--- src/rtl/ahb_bridge_pkg.sv ---
// Shared constants and helpers for the AHB-to-APB bridge arbiter.
package ahb_bridge_pkg;

    // AHB htrans encodings
    localparam logic [1:0] HTRANS_IDLE   = 2'b00;
    localparam logic [1:0] HTRANS_BUSY   = 2'b01;
    localparam logic [1:0] HTRANS_NONSEQ = 2'b10;
    localparam logic [1:0] HTRANS_SEQ    = 2'b11;

    // Arbiter FSM state encodings (also exported on arb_state)
    localparam logic [1:0] ARB_ST_PARK = 2'd0;
    localparam logic [1:0] ARB_ST_OWN  = 2'd1;
    localparam logic [1:0] ARB_ST_LOCK = 2'd2;

    // Index of the set bit of a one-hot vector of up to 8 bits.
    // The input is expected to be one-hot; if it is not, the OR of the
    // indices of all set bits is returned.
    function automatic logic [2:0] onehot2idx(input logic [7:0] oh);
        logic [2:0] idx;
        idx = 3'd0;
        for (int i = 0; i < 8; i++) begin
            idx = idx | (oh[i] ? i[2:0] : 3'd0);
        end
        return idx;
    endfunction

endpackage

--- src/rtl/ahb_bridge_arbiter_rr_picker.sv ---
// Combinational round-robin winner search for the bridge arbiter.
// Searches the other requesters starting just after rr_ptr (wrapping) and
// falls back to the current owner, so the owner is always considered last.
module ahb_bridge_arbiter_rr_picker
    import ahb_bridge_pkg::*;
#(
    parameter int NUM_MASTERS = 4,
    parameter int MST_W       = 2
) (
    input  logic [NUM_MASTERS-1:0] req,
    input  logic [MST_W-1:0]       rr_ptr,
    input  logic [MST_W-1:0]       owner,
    output logic [MST_W-1:0]       winner,
    output logic                   any_other
);

    localparam logic [MST_W:0]       NM_W   = (MST_W + 1)'(NUM_MASTERS);
    localparam logic [NUM_MASTERS-1:0] ONE_N = {{(NUM_MASTERS-1){1'b0}}, 1'b1};

    logic [NUM_MASTERS-1:0]   others_s;
    logic [NUM_MASTERS-1:0]   rot_s;
    logic [2*NUM_MASTERS-1:0] dbl_s;
    logic [MST_W:0]           start_raw_s;
    logic [MST_W:0]           start_s;
    logic [MST_W:0]           sum_s;
    logic [MST_W:0]           wrap_s;
    logic [MST_W-1:0]         pos_s;
    logic                     unused_s;

    // Rotate the non-owner requests to start at rr_ptr+1, take the lowest set
    // bit, then map that position back to a master index.
    always_comb begin
        others_s    = req & ~(ONE_N << owner);
        start_raw_s = {1'b0, rr_ptr} + {{MST_W{1'b0}}, 1'b1};
        start_s     = (start_raw_s >= NM_W) ? (start_raw_s - NM_W) : start_raw_s;
        dbl_s       = {others_s, others_s} >> start_s;
        rot_s       = dbl_s[NUM_MASTERS-1:0];
        pos_s       = {MST_W{1'b0}};
        for (int i = NUM_MASTERS - 1; i >= 0; i--) begin
            pos_s = rot_s[i] ? i[MST_W-1:0] : pos_s;
        end
        sum_s     = start_s + {1'b0, pos_s};
        wrap_s    = (sum_s >= NM_W) ? (sum_s - NM_W) : sum_s;
        any_other = |others_s;
        winner    = any_other ? wrap_s[MST_W-1:0] : owner;
    end

    // Upper halves of the rotation and carry bit are structurally unused.
    assign unused_s = ^{dbl_s[2*NUM_MASTERS-1:NUM_MASTERS], wrap_s[MST_W]};

endmodule

--- src/rtl/ahb_bridge_arbiter.sv ---
// Round-robin AHB arbiter sharing the single AHB-to-APB bridge.
// Produces a registered one-hot hgrant plus the registered address-phase
// owner (hmaster) and lock flag (hmastlock). Locked transfers keep the bus,
// SEQ bursts keep the bus up to a hold limit while others are waiting.
module ahb_bridge_arbiter
    import ahb_bridge_pkg::*;
#(
    parameter int NUM_MASTERS    = 4,
    parameter int MST_W          = 2,
    parameter int DEFAULT_MASTER = 0,
    parameter int MAX_HOLD       = 16
) (
    input  logic                   hclk,
    input  logic                   hreset,
    input  logic [NUM_MASTERS-1:0] hbusreq,
    input  logic [NUM_MASTERS-1:0] hlock,
    input  logic [1:0]             htrans,
    input  logic                   hready,
    output logic [NUM_MASTERS-1:0] hgrant,
    output logic [MST_W-1:0]       hmaster,
    output logic                   hmastlock,
    output logic [1:0]             arb_state
);

    localparam int HC_W = (MAX_HOLD > 1) ? $clog2(MAX_HOLD) : 1;
    localparam logic [HC_W-1:0]        HOLD_LAST = HC_W'(MAX_HOLD - 1);
    localparam logic [HC_W-1:0]        HC_ZERO   = {HC_W{1'b0}};
    localparam logic [HC_W-1:0]        HC_ONE    = HC_W'(1);
    localparam logic [NUM_MASTERS-1:0] ONE_N     = {{(NUM_MASTERS-1){1'b0}}, 1'b1};
    localparam logic [NUM_MASTERS-1:0] DEF_GRANT = ONE_N << DEFAULT_MASTER;
    localparam logic [MST_W-1:0]       DEF_IDX   = MST_W'(DEFAULT_MASTER);

    logic [1:0]             state_q,     state_d;
    logic [NUM_MASTERS-1:0] grant_q,     grant_d;
    logic [MST_W-1:0]       hmaster_q,   hmaster_d;
    logic                   hmastlock_q, hmastlock_d;
    logic [MST_W-1:0]       rr_ptr_q,    rr_ptr_d;
    logic [HC_W-1:0]        hold_cnt_q,  hold_cnt_d;

    logic [MST_W-1:0]       owner_s;
    logic [MST_W-1:0]       winner_s;
    logic [NUM_MASTERS-1:0] winner_oh_s;
    logic                   any_other_s;
    logic                   any_req_s;
    logic                   own_req_s;
    logic                   own_lock_s;
    logic                   rearb_s;

    assign owner_s = MST_W'(onehot2idx(8'(grant_q)));

    ahb_bridge_arbiter_rr_picker #(
        .NUM_MASTERS (NUM_MASTERS),
        .MST_W       (MST_W)
    ) u_picker (
        .req       (hbusreq),
        .rr_ptr    (rr_ptr_q),
        .owner     (owner_s),
        .winner    (winner_s),
        .any_other (any_other_s)
    );

    // Decode the owner's request/lock and the three rearbitration triggers.
    always_comb begin
        winner_oh_s = ONE_N << winner_s;
        any_req_s   = |hbusreq;
        own_req_s   = hbusreq[owner_s];
        own_lock_s  = hlock[owner_s] & own_req_s;
        rearb_s     = ~own_req_s
                    | ((htrans != HTRANS_SEQ) & any_other_s)
                    | ((hold_cnt_q == HOLD_LAST) & any_other_s);
    end

    // Next-state logic; nothing moves on a cycle with hready low.
    always_comb begin
        state_d     = state_q;
        grant_d     = grant_q;
        hmaster_d   = hmaster_q;
        hmastlock_d = hmastlock_q;
        rr_ptr_d    = rr_ptr_q;
        hold_cnt_d  = hold_cnt_q;
        if (hready) begin
            // Address phase follows the grant one ready cycle later.
            hmaster_d   = owner_s;
            hmastlock_d = hlock[owner_s];
            case (state_q)
                ARB_ST_PARK: begin
                    if (any_req_s) begin
                        state_d    = ARB_ST_OWN;
                        grant_d    = winner_oh_s;
                        hold_cnt_d = HC_ZERO;
                        if (winner_s != owner_s) begin
                            rr_ptr_d = winner_s;
                        end else begin
                            rr_ptr_d = rr_ptr_q;
                        end
                    end else begin
                        grant_d = DEF_GRANT;
                    end
                end
                ARB_ST_OWN, ARB_ST_LOCK: begin
                    if ((state_q == ARB_ST_LOCK) && hlock[owner_s]) begin
                        // Locked sequence: grant is untouchable.
                        hold_cnt_d = HC_ZERO;
                    end else if (own_lock_s) begin
                        state_d    = ARB_ST_LOCK;
                        hold_cnt_d = HC_ZERO;
                    end else if (!any_req_s) begin
                        state_d    = ARB_ST_PARK;
                        grant_d    = DEF_GRANT;
                        hold_cnt_d = HC_ZERO;
                    end else if (rearb_s) begin
                        // A trigger with requests pending always has a
                        // different winner, so this is a real handover.
                        state_d    = ARB_ST_OWN;
                        grant_d    = winner_oh_s;
                        rr_ptr_d   = winner_s;
                        hold_cnt_d = HC_ZERO;
                    end else begin
                        state_d = ARB_ST_OWN;
                        if (any_other_s && (hold_cnt_q != HOLD_LAST)) begin
                            hold_cnt_d = hold_cnt_q + HC_ONE;
                        end else begin
                            hold_cnt_d = hold_cnt_q;
                        end
                    end
                end
                default: begin
                    state_d    = ARB_ST_PARK;
                    grant_d    = DEF_GRANT;
                    rr_ptr_d   = DEF_IDX;
                    hold_cnt_d = HC_ZERO;
                end
            endcase
        end else begin
            state_d = state_q;
        end
    end

    // State and output registers with asynchronous reset to the parked owner.
    always_ff @(posedge hclk or posedge hreset) begin
        if (hreset) begin
            state_q     <= ARB_ST_PARK;
            grant_q     <= DEF_GRANT;
            hmaster_q   <= DEF_IDX;
            hmastlock_q <= 1'b0;
            rr_ptr_q    <= DEF_IDX;
            hold_cnt_q  <= HC_ZERO;
        end else begin
            state_q     <= state_d;
            grant_q     <= grant_d;
            hmaster_q   <= hmaster_d;
            hmastlock_q <= hmastlock_d;
            rr_ptr_q    <= rr_ptr_d;
            hold_cnt_q  <= hold_cnt_d;
        end
    end

    assign hgrant    = grant_q;
    assign hmaster   = hmaster_q;
    assign hmastlock = hmastlock_q;
    assign arb_state = state_q;

endmodule
--- config.mk ---
export PLATFORM = ihp-sg13g2
export DESIGN_NAME = ahb_bridge_arbiter
export DESIGN_NICKNAME = d
export VERILOG_FILES = /design/src/rtl/ahb_bridge_pkg.sv /design/src/rtl/ahb_bridge_arbiter_rr_picker.sv /design/src/rtl/ahb_bridge_arbiter.sv
export SDC_FILE = /design/constraint.sdc
export NUM_CORES = 1
export LEC_CHECK = 0
export BUFFER_PORTS_ARGS = -buffer_cell sg13g2_buf_2
export CAP_MARGIN = 25
export CELL_PAD_IN_SITES_DETAIL_PLACEMENT = 1
export CELL_PAD_IN_SITES_GLOBAL_PLACEMENT = 1
export CORE_ASPECT_RATIO = 0.9
export CORE_MARGIN = 17
export CORE_UTILIZATION = 45
export DETAILED_ROUTE_END_ITERATION = 6
export GPL_TIMING_DRIVEN = 0
export PLACE_DENSITY_LB_ADDON = 0.1
export SLEW_MARGIN = 30
export SYNTH_ARGS = -nofsm -noshare
export SYNTH_HDL_FRONTEND = slang
export SYNTH_SLANG_ARGS = --single-unit
--- constraint.sdc ---
create_clock -name hclk -period 1.58 [get_ports hclk]
set_input_delay 0.158 -clock hclk [delete_from_list [all_inputs] [get_ports hclk]]
set_output_delay 0.158 -clock hclk [all_outputs]
set_load 0.01 [all_outputs]
# Yosys cells after proc, flatten, opt, wreduce, memory -nomap -nowiden

Cells that the tools add are included.

Bits in registers: 15
Bits in latches: 0
Memory bits (writable): 0
Bits in read-only memories: 0
Logic and storage cells: 90
Memories: 0

Add/sub/neg operators: 5
$mul: 0
Div/mod/pow operators: 0
Magnitude comparators: 3
Eq/ne operators: 14
Shifts and indexed selects: 3
Multiplexer cells: 39
Bitwise logic cells: 10
Reductions and logical operators: 10

Operator list:

| operator              | count |
|---|---|
| $mux W4               | 11 |
| $mux W2               | 17 |
| $pmux W4 S2           | 2 |
| $ne A2 B2 Y1 const B  | 7 |
| $pmux W2 S2           | 2 |
| $reduce_or A4 Y1      | 2 |
| $shl A1 B2 Y4 const A | 2 |
| $shr A8 B3 Y4         | 1 |
| $reduce_and A7 Y1     | 1 |
| $ge A3 B3 Y1 const B  | 2 |
| $ne A6 B6 Y1 const B  | 1 |
| $reduce_and A3 Y1     | 2 |
| $add A4 B1 Y4 const B | 1 |
| $and A4 B4 Y4         | 1 |
| $bmux W1 S2           | 2 |
| $eq A4 B4 Y1 const B  | 1 |
| $mux W1               | 4 |
| $ne A4 B4 Y1 const B  | 1 |
| $not A4 Y4            | 1 |
| $reduce_and A4 Y1     | 1 |
| $add A2 B1 Y3 const B | 1 |
| $add A3 B2 Y3         | 1 |
| $and A1 B1 Y1         | 3 |
| $lt A2 B3 Y1 const B  | 1 |
| 14 further kinds      | 16 |

# Logic depth before layout (Yosys ltp)

Gate-level depths: netlist of run 1.

Word-level depth: 21
Gate-level depth with buffers: 9
Mapped depth without buffers: 7

# Cells and area by module

Synthesis of run 1 repeated with hierarchy kept, for this count alone.

Cells, all modules: 183
Area total of the unflattened synthesis: 2,532.8 um^2

Modules (own cells, without submodules):

| module                       | instances | cells an instance | area each (um^2) |
|---|---|---|---|
| ahb_bridge_arbiter           | 1         | 119               | 1,812.6 |
| ahb_bridge_arbiter_rr_picker | 1         | 64                | 720.2 |

# Worst setup path before layout of run 1

OpenSTA, ideal clock, no wires.

Path kind: register to register
From: register grant_q[2], in the netlist hgrant[2]
To: register rr_ptr_q[0]
Setup time: 0.122 ns
Arrival time: 1.348 ns
Setup slack: 0.110 ns
Stages on the path, launching flop included: 9
Buffers on the path: 1
Period minus slack after synthesis: 1.470 ns
Cells stage by stage: dfrbpq_1 buf_16 mux2_2 o21ai_1 nor2_2 a21oi_1 nand2_1 a221oi_1 mux2_1

Word-level cells in the longest chain between the ends: 20
Elaborated cells between the ends (all ways): 41

RTL lines:

| item                                          | RTL line                           | text |
|---|---|---|
| start, declared                               | ahb_bridge_arbiter.sv:34           | `logic [NUM_MASTERS-1:0] grant_q, grant_d;` |
| start signal, assigned                        | ahb_bridge_arbiter.sv:150          | `grant_q <= grant_d;` |
| $mux W2 *                                     | ahb_bridge_pkg.sv:22               | `idx = idx \| (oh[i] ? i[2:0] : 3'd0);` |
| $or A1 B2 Y2 *                                | ahb_bridge_pkg.sv:22               |  |
| $or A2 B2 Y2 *                                | ahb_bridge_pkg.sv:22               |  |
| $shl A1 B2 Y4                                 | ahb_bridge_arbiter_rr_picker.sv:33 | `others_s = req & ~(ONE_N << owner);` |
| $not A4 Y4                                    | ahb_bridge_arbiter_rr_picker.sv:33 |  |
| $and A4 B4 Y4                                 | ahb_bridge_arbiter_rr_picker.sv:33 |  |
| $shr A8 B3 Y4                                 | ahb_bridge_arbiter_rr_picker.sv:36 | `dbl_s = {others_s, others_s} >> start_s;` |
| $mux W2 (4 in a row)                          | ahb_bridge_arbiter_rr_picker.sv:40 | `pos_s = rot_s[i] ? i[MST_W-1:0] : pos_s;` |
| $add A3 B2 Y3                                 | ahb_bridge_arbiter_rr_picker.sv:42 | `sum_s = start_s + {1'b0, pos_s};` |
| $ge A3 B3 Y1 or $sub A2 B1 Y2 (tied branches) | ahb_bridge_arbiter_rr_picker.sv:43 | `wrap_s = (sum_s >= NM_W) ? (sum_s - NM_W) : sum_s;` |
| $mux W2                                       | ahb_bridge_arbiter_rr_picker.sv:43 |  |
| $mux W2                                       | ahb_bridge_arbiter_rr_picker.sv:45 | `winner = any_other ? wrap_s[MST_W-1:0] : owner;` |
| $mux W2                                       | ahb_bridge_arbiter.sv:111          | `end else if (rearb_s) begin` |
| $mux W2                                       | ahb_bridge_arbiter.sv:107          | `end else if (!any_req_s) begin` |
| $mux W2                                       | ahb_bridge_arbiter.sv:104          | `end else if (own_lock_s) begin` |
| $mux W2                                       | ahb_bridge_arbiter.sv:101          | `if ((state_q == ARB_ST_LOCK) && hlock[owner_s]) begin` |
| $pmux W2 S2                                   | ahb_bridge_arbiter.sv:85           | `case (state_q)` |
| end signal, assigned                          | ahb_bridge_arbiter.sv:153          | `rr_ptr_q <= rr_ptr_d;` |
| end, declared                                 | ahb_bridge_arbiter.sv:37           | `logic [MST_W-1:0] rr_ptr_q, rr_ptr_d;` |

Every way passes the cells marked *; elsewhere a longest branch is shown, timed or not. The select of a mux whose other input is x is not followed.
A chain may end at the register's enable or synchronous reset.

# Worst setup path after layout of run 1

From: register grant_q[3], in the netlist hgrant[3]
To: register grant_q[1], in the netlist hgrant[1]

Word-level cells in the longest chain between the ends: 20
Elaborated cells between the ends (all ways): 38

RTL lines:

| item                                          | RTL line                           | text |
|---|---|---|
| $mux W2 *                                     | ahb_bridge_pkg.sv:22               |  |
| $or A2 B2 Y2 *                                | ahb_bridge_pkg.sv:22               |  |
| $shl A1 B2 Y4                                 | ahb_bridge_arbiter_rr_picker.sv:33 |  |
| $not A4 Y4                                    | ahb_bridge_arbiter_rr_picker.sv:33 |  |
| $and A4 B4 Y4                                 | ahb_bridge_arbiter_rr_picker.sv:33 |  |
| $shr A8 B3 Y4                                 | ahb_bridge_arbiter_rr_picker.sv:36 |  |
| $mux W2 (4 in a row)                          | ahb_bridge_arbiter_rr_picker.sv:40 |  |
| $add A3 B2 Y3                                 | ahb_bridge_arbiter_rr_picker.sv:42 |  |
| $ge A3 B3 Y1 or $sub A2 B1 Y2 (tied branches) | ahb_bridge_arbiter_rr_picker.sv:43 |  |
| $mux W2                                       | ahb_bridge_arbiter_rr_picker.sv:43 |  |
| $mux W2                                       | ahb_bridge_arbiter_rr_picker.sv:45 |  |
| $shl A1 B2 Y4                                 | ahb_bridge_arbiter.sv:64           | `winner_oh_s = ONE_N << winner_s;` |
| $mux W4                                       | ahb_bridge_arbiter.sv:111          |  |
| $mux W4                                       | ahb_bridge_arbiter.sv:107          |  |
| $mux W4                                       | ahb_bridge_arbiter.sv:104          |  |
| $mux W4                                       | ahb_bridge_arbiter.sv:101          |  |
| $pmux W4 S2                                   | ahb_bridge_arbiter.sv:85           |  |

Marks and branches as above.

==> results.toml, run 1 <==
[flow_run]
max-cap-violations = 0

[worst_hold_path]
whs_endpoint = "hgrant[0]"
hold_start = "hgrant[0]"
hold_depth = 2
min_path_type = "reg2reg"

[placement]
portBuffers = 20
place_ws_ns = -0.3597
gp_congestion = 0.4839
dp_hpwl_um = 5254
dpl_cell_area_um2 = 2903

[sta]
fin_ws_ns = -0.07566
rsz0062_at_grt = "yes"
setup_violations = 5
slew_violations = 0
finClkSkew_ns = 0.008062
timing.final.hold_violations = 0
post-route-period-util = 1.048
slew_headroom = 0.7776
drv_fanout = 0
period_needed_ns = 1.656
timing.hold.ws_ns = 0.2975
tightestPinTransition_ns = 0.5577
max_freq_mhz = 604.0

[clock_network]
root_buffer = "buf_4"
cts_sinks = 15
clock_latency_ns = 0.19
cts_tree = "done"
h-tree-depth = 2
clock_path_buffers = 2
clkTransAtPathRegs_ns = 0.03
cts_buffers = 5
ctsHoldBuffers = 0

[setup_path]
cp_slowest_stage_delay_ns = 0.28
critPathMaxFanout = 8
rr_endpoint = "hgrant[1]"
cp_cell_sequence = "buf_8, buf_8, nor2b_1, nand3_1, nand3_1, a221oi_1, or4_2, or3_1, o21ai_1"
r2r_setup_slack_ns = -0.08
cp.required_ns = 1.63
crit_arrival_ns = 1.71
worstSetupStartpointType = "register"
end_kind = "register"
slowest_stage = "or4_2"
crit_family = "simple AND/OR/NAND/NOR gates"
crit_buf_inv = 2
path_class = "reg2reg"
reg2reg_depth = 9
r2r_start = "hgrant[3]"

[synth]
synth-seq-area-share = 0.2790
synth_top_area_share = 0.2790
yosysMostFrequentCell = "o21ai_1"
synth_comb_area_leader = "simple AND/OR/NAND/NOR gates"
synth_mux_area_frac = 0.04270
synth-seq-cells = 15
yosysTopAreaCell = "dfrbpq_1"
netlist_top_cells_count = "o21ai_1, nand2_1, dfrbpq_1"
synth-compound-area-share = 0.2341
synth-simple-area-share = 0.3444
yosys-top-cells-area = "dfrbpq_1, o21ai_1, nand2_1, a221oi_1, a21o_1"
synth_nets = 212
ys_types = 36
synthFlopType = "dfrbpq_1"
syn_area_per_cell_um2 = 13.24
synth_area_um2 = 2635
ys_warn_count = 1
synthXorXnorAreaFrac = 0.01102
syn_inst = 199

[die]
io_pins = 22
fp.coreArea_um2 = 5454
die_area_um2 = 12220
initial_core_util = 0.4830
std_cell_rows = 18
fp.dieW_um = 114.7
die_y_um = 106.6
tap_cells = 0

[grt]
track_usage = 0.08201
grt_antenna_before_repair = 0
grt-ovfl-total = 0
grt_start_max_net_pins = 9
grt_pass1_wl_um = 11300
grt_pass1_vias = 1761

[power]
p_leak_nw = 111.2
p_comb_frac = 0.647
peakVddDrop_uv = 6829
intPower_mw = 1.684
p_clk_frac = 0.077
cellPowerDensity_nw_per_um2 = 769.0
p_seq_frac = 0.276
swShare = 0.3872
p_sw_mw = 1.064

[routing]
wl_um = 8491
wire_per_inst_um = 30.65
num_vias = 1918
dr.first_iter.drc_count = 140
viasPerCell = 6.924
ant_nets = 0
dr.pass1.iters = 4
drcViolationCount = 0

[final_layout]
area_growth_pct = 35.67
num-nets-final = 291
antenna_cells = 0
drive_above_1_share = 0.2852
nFillCells = 387
design_area_um2 = 3574

[status]
status = "finished with violations"
violations = "negative setup slack"
## placed cells by master (no fill, tap or decap), types with 2 or more instances in the layout
cell / instances
buf_1: 42
o21ai_1: 26
buf_2: 24
nand2_1: 17
nand2b_1: 11
dfrbpq_1: 11
buf_8: 9
inv_1: 9
nand3_1: 9
buf_4: 8
a22oi_1: 8
nor2b_1: 7
a221oi_1: 7
nor2_1: 7
a21o_1: 7
nand3b_1: 7
nor2_2: 6
and2_1: 5
a21oi_1: 5
a21oi_2: 5
buf_16: 4
nor2b_2: 4
nor3_1: 4
nand2_2: 4
mux2_1: 4
dfrbpq_2: 4
or2_1: 3
or2_2: 2
mux2_2: 2
nand4_1: 2
nor4_1: 2
## through the flow
step / power [mW] / cells / TNS, ns / utilization
3_3_place_gp: 1.926 / 219 / -1.501 / 0.5163
6_report: 2.749 / 277 / -0.2323 / 0.6554
3_5_place_dp: 2.025 / 231 / -2.822 / 0.5323
2_1_floorplan: 1.664 / 199 / 0 / -
4_1_cts: 2.367 / 254 / 0 / 0.5812
5_1_grt: 2.913 / 277 / -1.151 / 0.6554
## worst register-to-register path, stage delays in order, from the launching register on
cell and delay, ns:
dfrbpq_2 0.20, buf_8 0.08, buf_8 0.08, nor2b_1 0.17, nand3_1 0.22, nand3_1 0.11
a221oi_1 0.13, or4_2 0.28, or3_1 0.16, o21ai_1 0.09
## power groups by stage
| stage | sequential [mW] | clock [mW] | combinational (mW) |
|---|---|---|---|
| finish | 0.760 | 0.212 | 1.78 |
| global route | 0.772 | 0.234 | 1.91 |
| CTS | 0.749 | 0.212 | 1.41 |
| detailed placement | 0.760 | 0 | 1.26 |
| global placement | 0.764 | 0 | 1.16 |
| floorplan | 0.762 | 0 | 0.903 |
## cells by family after synthesis
logic type | Yosys count
muxes | 6
xor gates and xnor gates | 2
buffers and inverters | 19
AOI/OAI and AO/OA | 59
and+or+nand+nor | 98
DFF | 15
## how the worst max path moves through the flow
stage                   to   startpoint  cells after the start  slack (ns)
5_1_grt          hgrant[1]    hgrant[3]                      9       -0.15
6_report         hgrant[1]    hgrant[3]                      9       -0.08
3_5_place_dp   rr_ptr_q[1]    hgrant[2]                      9       -0.36
2_1_floorplan  rr_ptr_q[0]    hgrant[2]                      8        0.11
4_1_cts          hgrant[3]  rr_ptr_q[0]                     10       0.009
3_3_place_gp   rr_ptr_q[0]    hgrant[3]                      7       -0.22
## layer usage
metal | wire (um) | part of all wire | GRT usage | vias up
Metal4 | 772 | 0.091 | 0.0003953 | 2
Metal3 | 3463 | 0.41 | 0.1281 | 125
Metal1 | - | - | - | 884
Metal2 | 4240 | 0.50 | 0.2091 | 907
Metal5 | 15 | 0.0018 | 0 | -
## layout make-up
class / count / area [um^2] / share of cell area
Buffer: 9 / 221.4 / 0.06193
Sequential cell: 15 / 742.1 / 0.2076
Inverter: 9 / 50.80 / 0.01421
Clock buffer: 5 / 72.58 / 0.02030
Multi-Input combinational cell: 165 / 1744 / 0.4878
Clock inverter: 1 / 5.443 / 0.001523
Timing Repair Buffer: 73 / 738.5 / 0.2066
## repair_timing
item,CTS,global route
setup endpoints to repair,10,11
gates resized for setup,20,32
gates cloned,0,0
setup buffers,18,25
pin swaps,12,28
## state kept, by name (all words and copies together) (netlist names)
signal and cells:
arb_state 2, hmaster 2, hmastlock 1, hgrant 4
hold_cnt_q 4, rr_ptr_q 2
(Power assumes the default switching activity.)
==> run 2: changes to the inputs <==
--- a/config.mk
+++ b/config.mk
@@ -10,7 +10,6 @@
 export CELL_PAD_IN_SITES_DETAIL_PLACEMENT = 1
 export CELL_PAD_IN_SITES_GLOBAL_PLACEMENT = 1
 export CORE_ASPECT_RATIO = 0.9
-export CORE_MARGIN = 17
 export CORE_UTILIZATION = 45
 export DETAILED_ROUTE_END_ITERATION = 6
 export GPL_TIMING_DRIVEN = 0
==> constraint.sdc (replaced) <==
create_clock -name hclk -period 1.8 [get_ports hclk]
set_input_delay 0.18 -clock hclk [delete_from_list [all_inputs] [get_ports hclk]]
set_output_delay 0.18 -clock hclk [all_outputs]
set_load 0.01 [all_outputs]
==> results.toml, run 2 (synthesis gave the netlist of run 1 again) <==
[die]
die_area_um2 = 12440
io_pins = 22
tap_cells = 0
die_y_um = 107.6
std_cell_rows = 18
fp.dieW_um = 115.7
initial_core_util = 0.4830
fp.coreArea_um2 = 5454

[sta]
max_freq_mhz = 595.1
finClkSkew_ns = 0.006879
tightestPinTransition_ns = 0.4149
timing.final.hold_violations = 0
post-route-period-util = 0.9335
slew_headroom = 0.8345
period_needed_ns = 1.680
drv_fanout = 0
slew_violations = 0
fin_ws_ns = 0.1197
setup_violations = 0

[placement]
gp_congestion = 0.4840
dp_hpwl_um = 5147
portBuffers = 20
place_ws_ns = -0.1873

[final_layout]
antenna_cells = 0
num-nets-final = 260
mostFrequentLayoutCells = "buf_2, o21ai_1, nand2_1"
area_growth_pct = 17.29
drive_above_1_share = 0.2276
layout_commonest_cell = "buf_2"
nFillCells = 414

[clock_network]
cts_tree = "done"
clock_path_buffers = 2
clkTransAtPathRegs_ns = 0.04
root_buffer = "buf_4"
clock_latency_ns = 0.19
cts_buffers = 5
ctsHoldBuffers = 0
h-tree-depth = 2
cts_sinks = 15

[setup_path]
end_kind = "register"
worstSetupStartpointType = "register"
critPathMaxFanout = 8
path_class = "reg2reg"
cp.required_ns = 1.87
crit_arrival_ns = 1.75

[grt]
grt_pass1_vias = 1694
grt_antenna_before_repair = 0
grt_pass1_wl_um = 10420
grt-ovfl-total = 0
track_usage = 0.07413
grt_start_max_net_pins = 9

[routing]
wl_metal4_um = 221
wire_per_inst_um = 26.58
wl_um = 6538
dr.pass1.iters = 4
wl_metal2_um = 3401
route.metal3.wl_um = 2914
num_vias = 1624
dr.first_iter.drc_count = 77
viasPerCell = 6.602
drcViolationCount = 0
ant_nets = 0

[power]
cellPowerDensity_nw_per_um2 = 663.6
p_leak_nw = 136.3
total_power_mw = 2.051
peakVddDrop_uv = 3363

[status]
status = "finished clean"

[worst_hold_path]
min_path_type = "reg2reg"

[flow_run]
max-cap-violations = 0
-- run 2: cell types whose count changed in the layout (fill, tap and decap cells not counted), sizes merged --
cell  delta
buf     -31
-- run 2: timing repair --
action                                  4_1_cts  5_1_grt
hold endpoints to repair                      0        0
endpoints found under the setup margin       10       10
gates resized for setup                       1        8
pin swaps                                     3        3
setup buffers                                 4        5
cloned                                        0        0
-- run 2: worst paths after layout --
| check | startpoint | to | slack [ns] | depth (start not counted) |
|---|---|---|---|---|
| setup / recovery | hgrant[2] | rr_ptr_q[0] | 0.12 | 10 |
| hold / removal | hgrant[0] | hgrant[0] | 0.29 | 2 |
| setup reg to reg | hgrant[2] | rr_ptr_q[0] | 0.12 | 10 |
| hold reg to reg | hgrant[0] | hgrant[0] | 0.29 | 2 |
| max in group asynchronous | hreset | hgrant[1] | 1.06 | 4 |
| min in group asynchronous | hreset | hold_cnt_q[3] | 0.45 | 3 |
-- run 2: per-layer routing --
layer | share of wire | vias up | global-route usage
Metal1 | - | 816 | -
Metal2 | 0.52 | 754 | 0.1918
Metal3 | 0.45 | 54 | 0.1143
Metal4 | 0.034 | 0 | 0.004072
Metal5 | 0 | - | 0
-- run 2: worst max-delay path: stages, from the launching register on --
cell	delay, ns
dfrbpq_2	0.22
buf_8	0.09
buf_1	0.16
and2_1	0.15
a22oi_1	0.15
nand2_1	0.11
a21oi_1	0.15
nand2_1	0.09
a221oi_1	0.16
buf_2	0.12
mux2_1	0.16
-- run 2: report_power, final --
| group | switching (mW) | internal [mW] |
|---|---|---|
| clock network | 0.0796 | 0.103 |
| logic | 0.633 | 0.575 |
| registers | 0.0589 | 0.601 |
| total | 0.771 | 1.28 |
-- run 2: cell type report --
type / instances / area, um^2 / share of cell area
Multi-Input combinational cell: 165 / 1677 / 0.5426
Sequential cell: 15 / 738.5 / 0.2390
Timing Repair Buffer: 41 / 361.1 / 0.1169
Buffer: 10 / 185.1 / 0.05989
Clock buffer: 5 / 72.58 / 0.02349
Inverter: 9 / 50.80 / 0.01644
Clock inverter: 1 / 5.443 / 0.001762
-- run 2: through the flow --
step                      instance area, um^2  hold slack, ns  utilization  setup TNS (ns)  std cells
after CTS                                3016          0.2948       0.5529               0        241
after detailed placement                 2903          0.2851       0.5323          -1.217        231
final                                    3090          0.2904       0.5665               0        246
after floorplan                          2635          0.2623            -               0        199
after global placement                   2816          0.2790       0.5163               0        219
after global routing                     3090          0.3129       0.5665       -0.009487        246
==> run 3: changes to the inputs <==
--- a/config.mk
+++ b/config.mk
@@ -10,6 +10,7 @@
 export CELL_PAD_IN_SITES_DETAIL_PLACEMENT = 1
 export CELL_PAD_IN_SITES_GLOBAL_PLACEMENT = 1
 export CORE_ASPECT_RATIO = 0.9
+export CORE_MARGIN = 20
 export CORE_UTILIZATION = 45
 export DETAILED_ROUTE_END_ITERATION = 6
 export GPL_TIMING_DRIVEN = 0
==> results.toml, run 3 (synthesis gave the netlist of run 1 again) <==
[status]
status = "finished clean"

[routing]
wl_um = 6988
ant_nets = 0
num_vias = 1638
dr.first_iter.drc_count = 142
wire_per_inst_um = 27.62
viasPerCell = 6.474
drcViolationCount = 0
dr.pass1.iters = 4

[setup_path]
end_kind = "register"
slowest_stage = "dfrbpq_2"
crit_buf_inv = 4
cpMostUsedCell = "buf_2"
cp_slowest_stage_delay_ns = 0.23
critPathMaxFanout = 8
crit_arrival_ns = 1.77
cp_cell_sequence = "buf_16, buf_2, mux2_2, o21ai_1, nor2_2, buf_1, a21oi_1, nand2_1, a221oi_1, buf_2, mux2_1"
worstSetupStartpointType = "register"
cp.required_ns = 1.87
path_class = "reg2reg"
crit_family = "buffers and inverters"

[die]
io_pins = 22
fp.coreArea_um2 = 5454
fp.dieW_um = 120.7
die_area_um2 = 13580
die_y_um = 112.6
std_cell_rows = 18
initial_core_util = 0.4830
tap_cells = 0

[clock_network]
ctsHoldBuffers = 0
root_buffer = "buf_4"
cts_buffers = 5
h-tree-depth = 2
cts_sinks = 15
clkTransAtPathRegs_ns = 0.04
clock_latency_ns = 0.18
cts_tree = "done"
clock_path_buffers = 2

[grt]
track_usage = 0.07210
grt_pass1_vias = 1644
grt_antenna_before_repair = 0
grt_start_max_net_pins = 9
grt_pass1_wl_um = 10820
grt-ovfl-total = 0

[sta]
post-route-period-util = 0.9488
finClkSkew_ns = 0.003625
timing.hold.ws_ns = 0.2984
tightestPinTransition_ns = 0.4368
slew_headroom = 0.8258
timing.final.hold_violations = 0
setup_tns_ns = 0
period_needed_ns = 1.708
drv_fanout = 0
setup_violations = 0
max_freq_mhz = 585.6
slew_violations = 0

[final_layout]
final_core_util = 0.5712
area_growth_pct = 18.25
num-nets-final = 267
mostFrequentLayoutCells = "buf_2, o21ai_1, nand2_1, buf_1, dfrbpq_1"
layout_commonest_cell = "buf_2"
drive_above_1_share = 0.2134
nFillCells = 419
antenna_cells = 0

[power]
p_leak_nw = 136.4
total_power_mw = 2.048
cellPowerDensity_nw_per_um2 = 657.3
peakVddDrop_uv = 3398

[placement]
gp_congestion = 0.4972
portBuffers = 20
dp_hpwl_um = 5356

[flow_run]
max-cap-violations = 0

[worst_hold_path]
min_path_type = "reg2reg"
==> run 3: cell types whose count changed in the layout (fill, tap and decap cells not counted), sizes merged <==
| cell | before | now |
|---|---|---|
| buf | 56 | 63 |
==> run 3: power breakdown <==
group	total, mW	switching, mW	internal [mW]
Sequential	0.663	0.0614	0.602
Combinational	1.20	0.639	0.564
Clock	0.182	0.0783	0.103
==> run 3: worst paths after layout <==
kind	from	endpoint	slack, ns	depth (start not counted)
hold reg to reg	hgrant[0]	hgrant[0]	0.30	2
min in group asynchronous	hreset	hmaster[1]	0.45	3
hold / removal	hgrant[0]	hgrant[0]	0.30	2
setup / recovery	hgrant[2]	rr_ptr_q[0]	0.09	11
max in group asynchronous	hreset	hold_cnt_q[0]	1.04	4
setup reg to reg	hgrant[2]	rr_ptr_q[0]	0.09	11
==> run 3: cell type report <==
class                           instances  area [um^2]  area share
Inverter                                9        48.99     0.01573
Clock buffer                            5        72.58     0.02330
Buffer                                 10        185.1     0.05941
Timing Repair Buffer                   48        399.2      0.1281
Multi-Input combinational cell        165         1666      0.5347
Clock inverter                          1        5.443    0.001747
Sequential cell                        15        738.5      0.2370
==> run 3: tightest hold or removal path, stage by stage, from the launching register on <==
cell,delay [ns]
dfrbpq_1,0.18
nand2_1,0.04
o21ai_1,0.04
==> run 3: repair_timing <==
item	in CTS	in global routing
hold endpoints to repair	0	0
setup endpoints to repair	10	10
pin swaps	2	5
gates resized for setup	2	4
setup buffers	3	13
==> run 3: through the flow <==
| step | area [um^2] | setup slack (ns) | cells |
|---|---|---|---|
| 4_1_cts | 3012 | 0.02775 | 240 |
| 6_report | 3115 | 0.09222 | 253 |
| 3_3_place_gp | 2816 | 0.002758 | 219 |
| 3_5_place_dp | 2903 | -0.1580 | 231 |
| 5_1_grt | 3115 | -0.03599 | 253 |
| 2_1_floorplan | 2635 | 0.3300 | 199 |
==> run 3: layer usage <==
layer   vias up  routed length, um  GRT usage
Metal5        -                  0          0
Metal4        0                297   0.001769
Metal3       49               2981     0.1122
Metal2      757               3709     0.1832
Metal1      832                  -          -
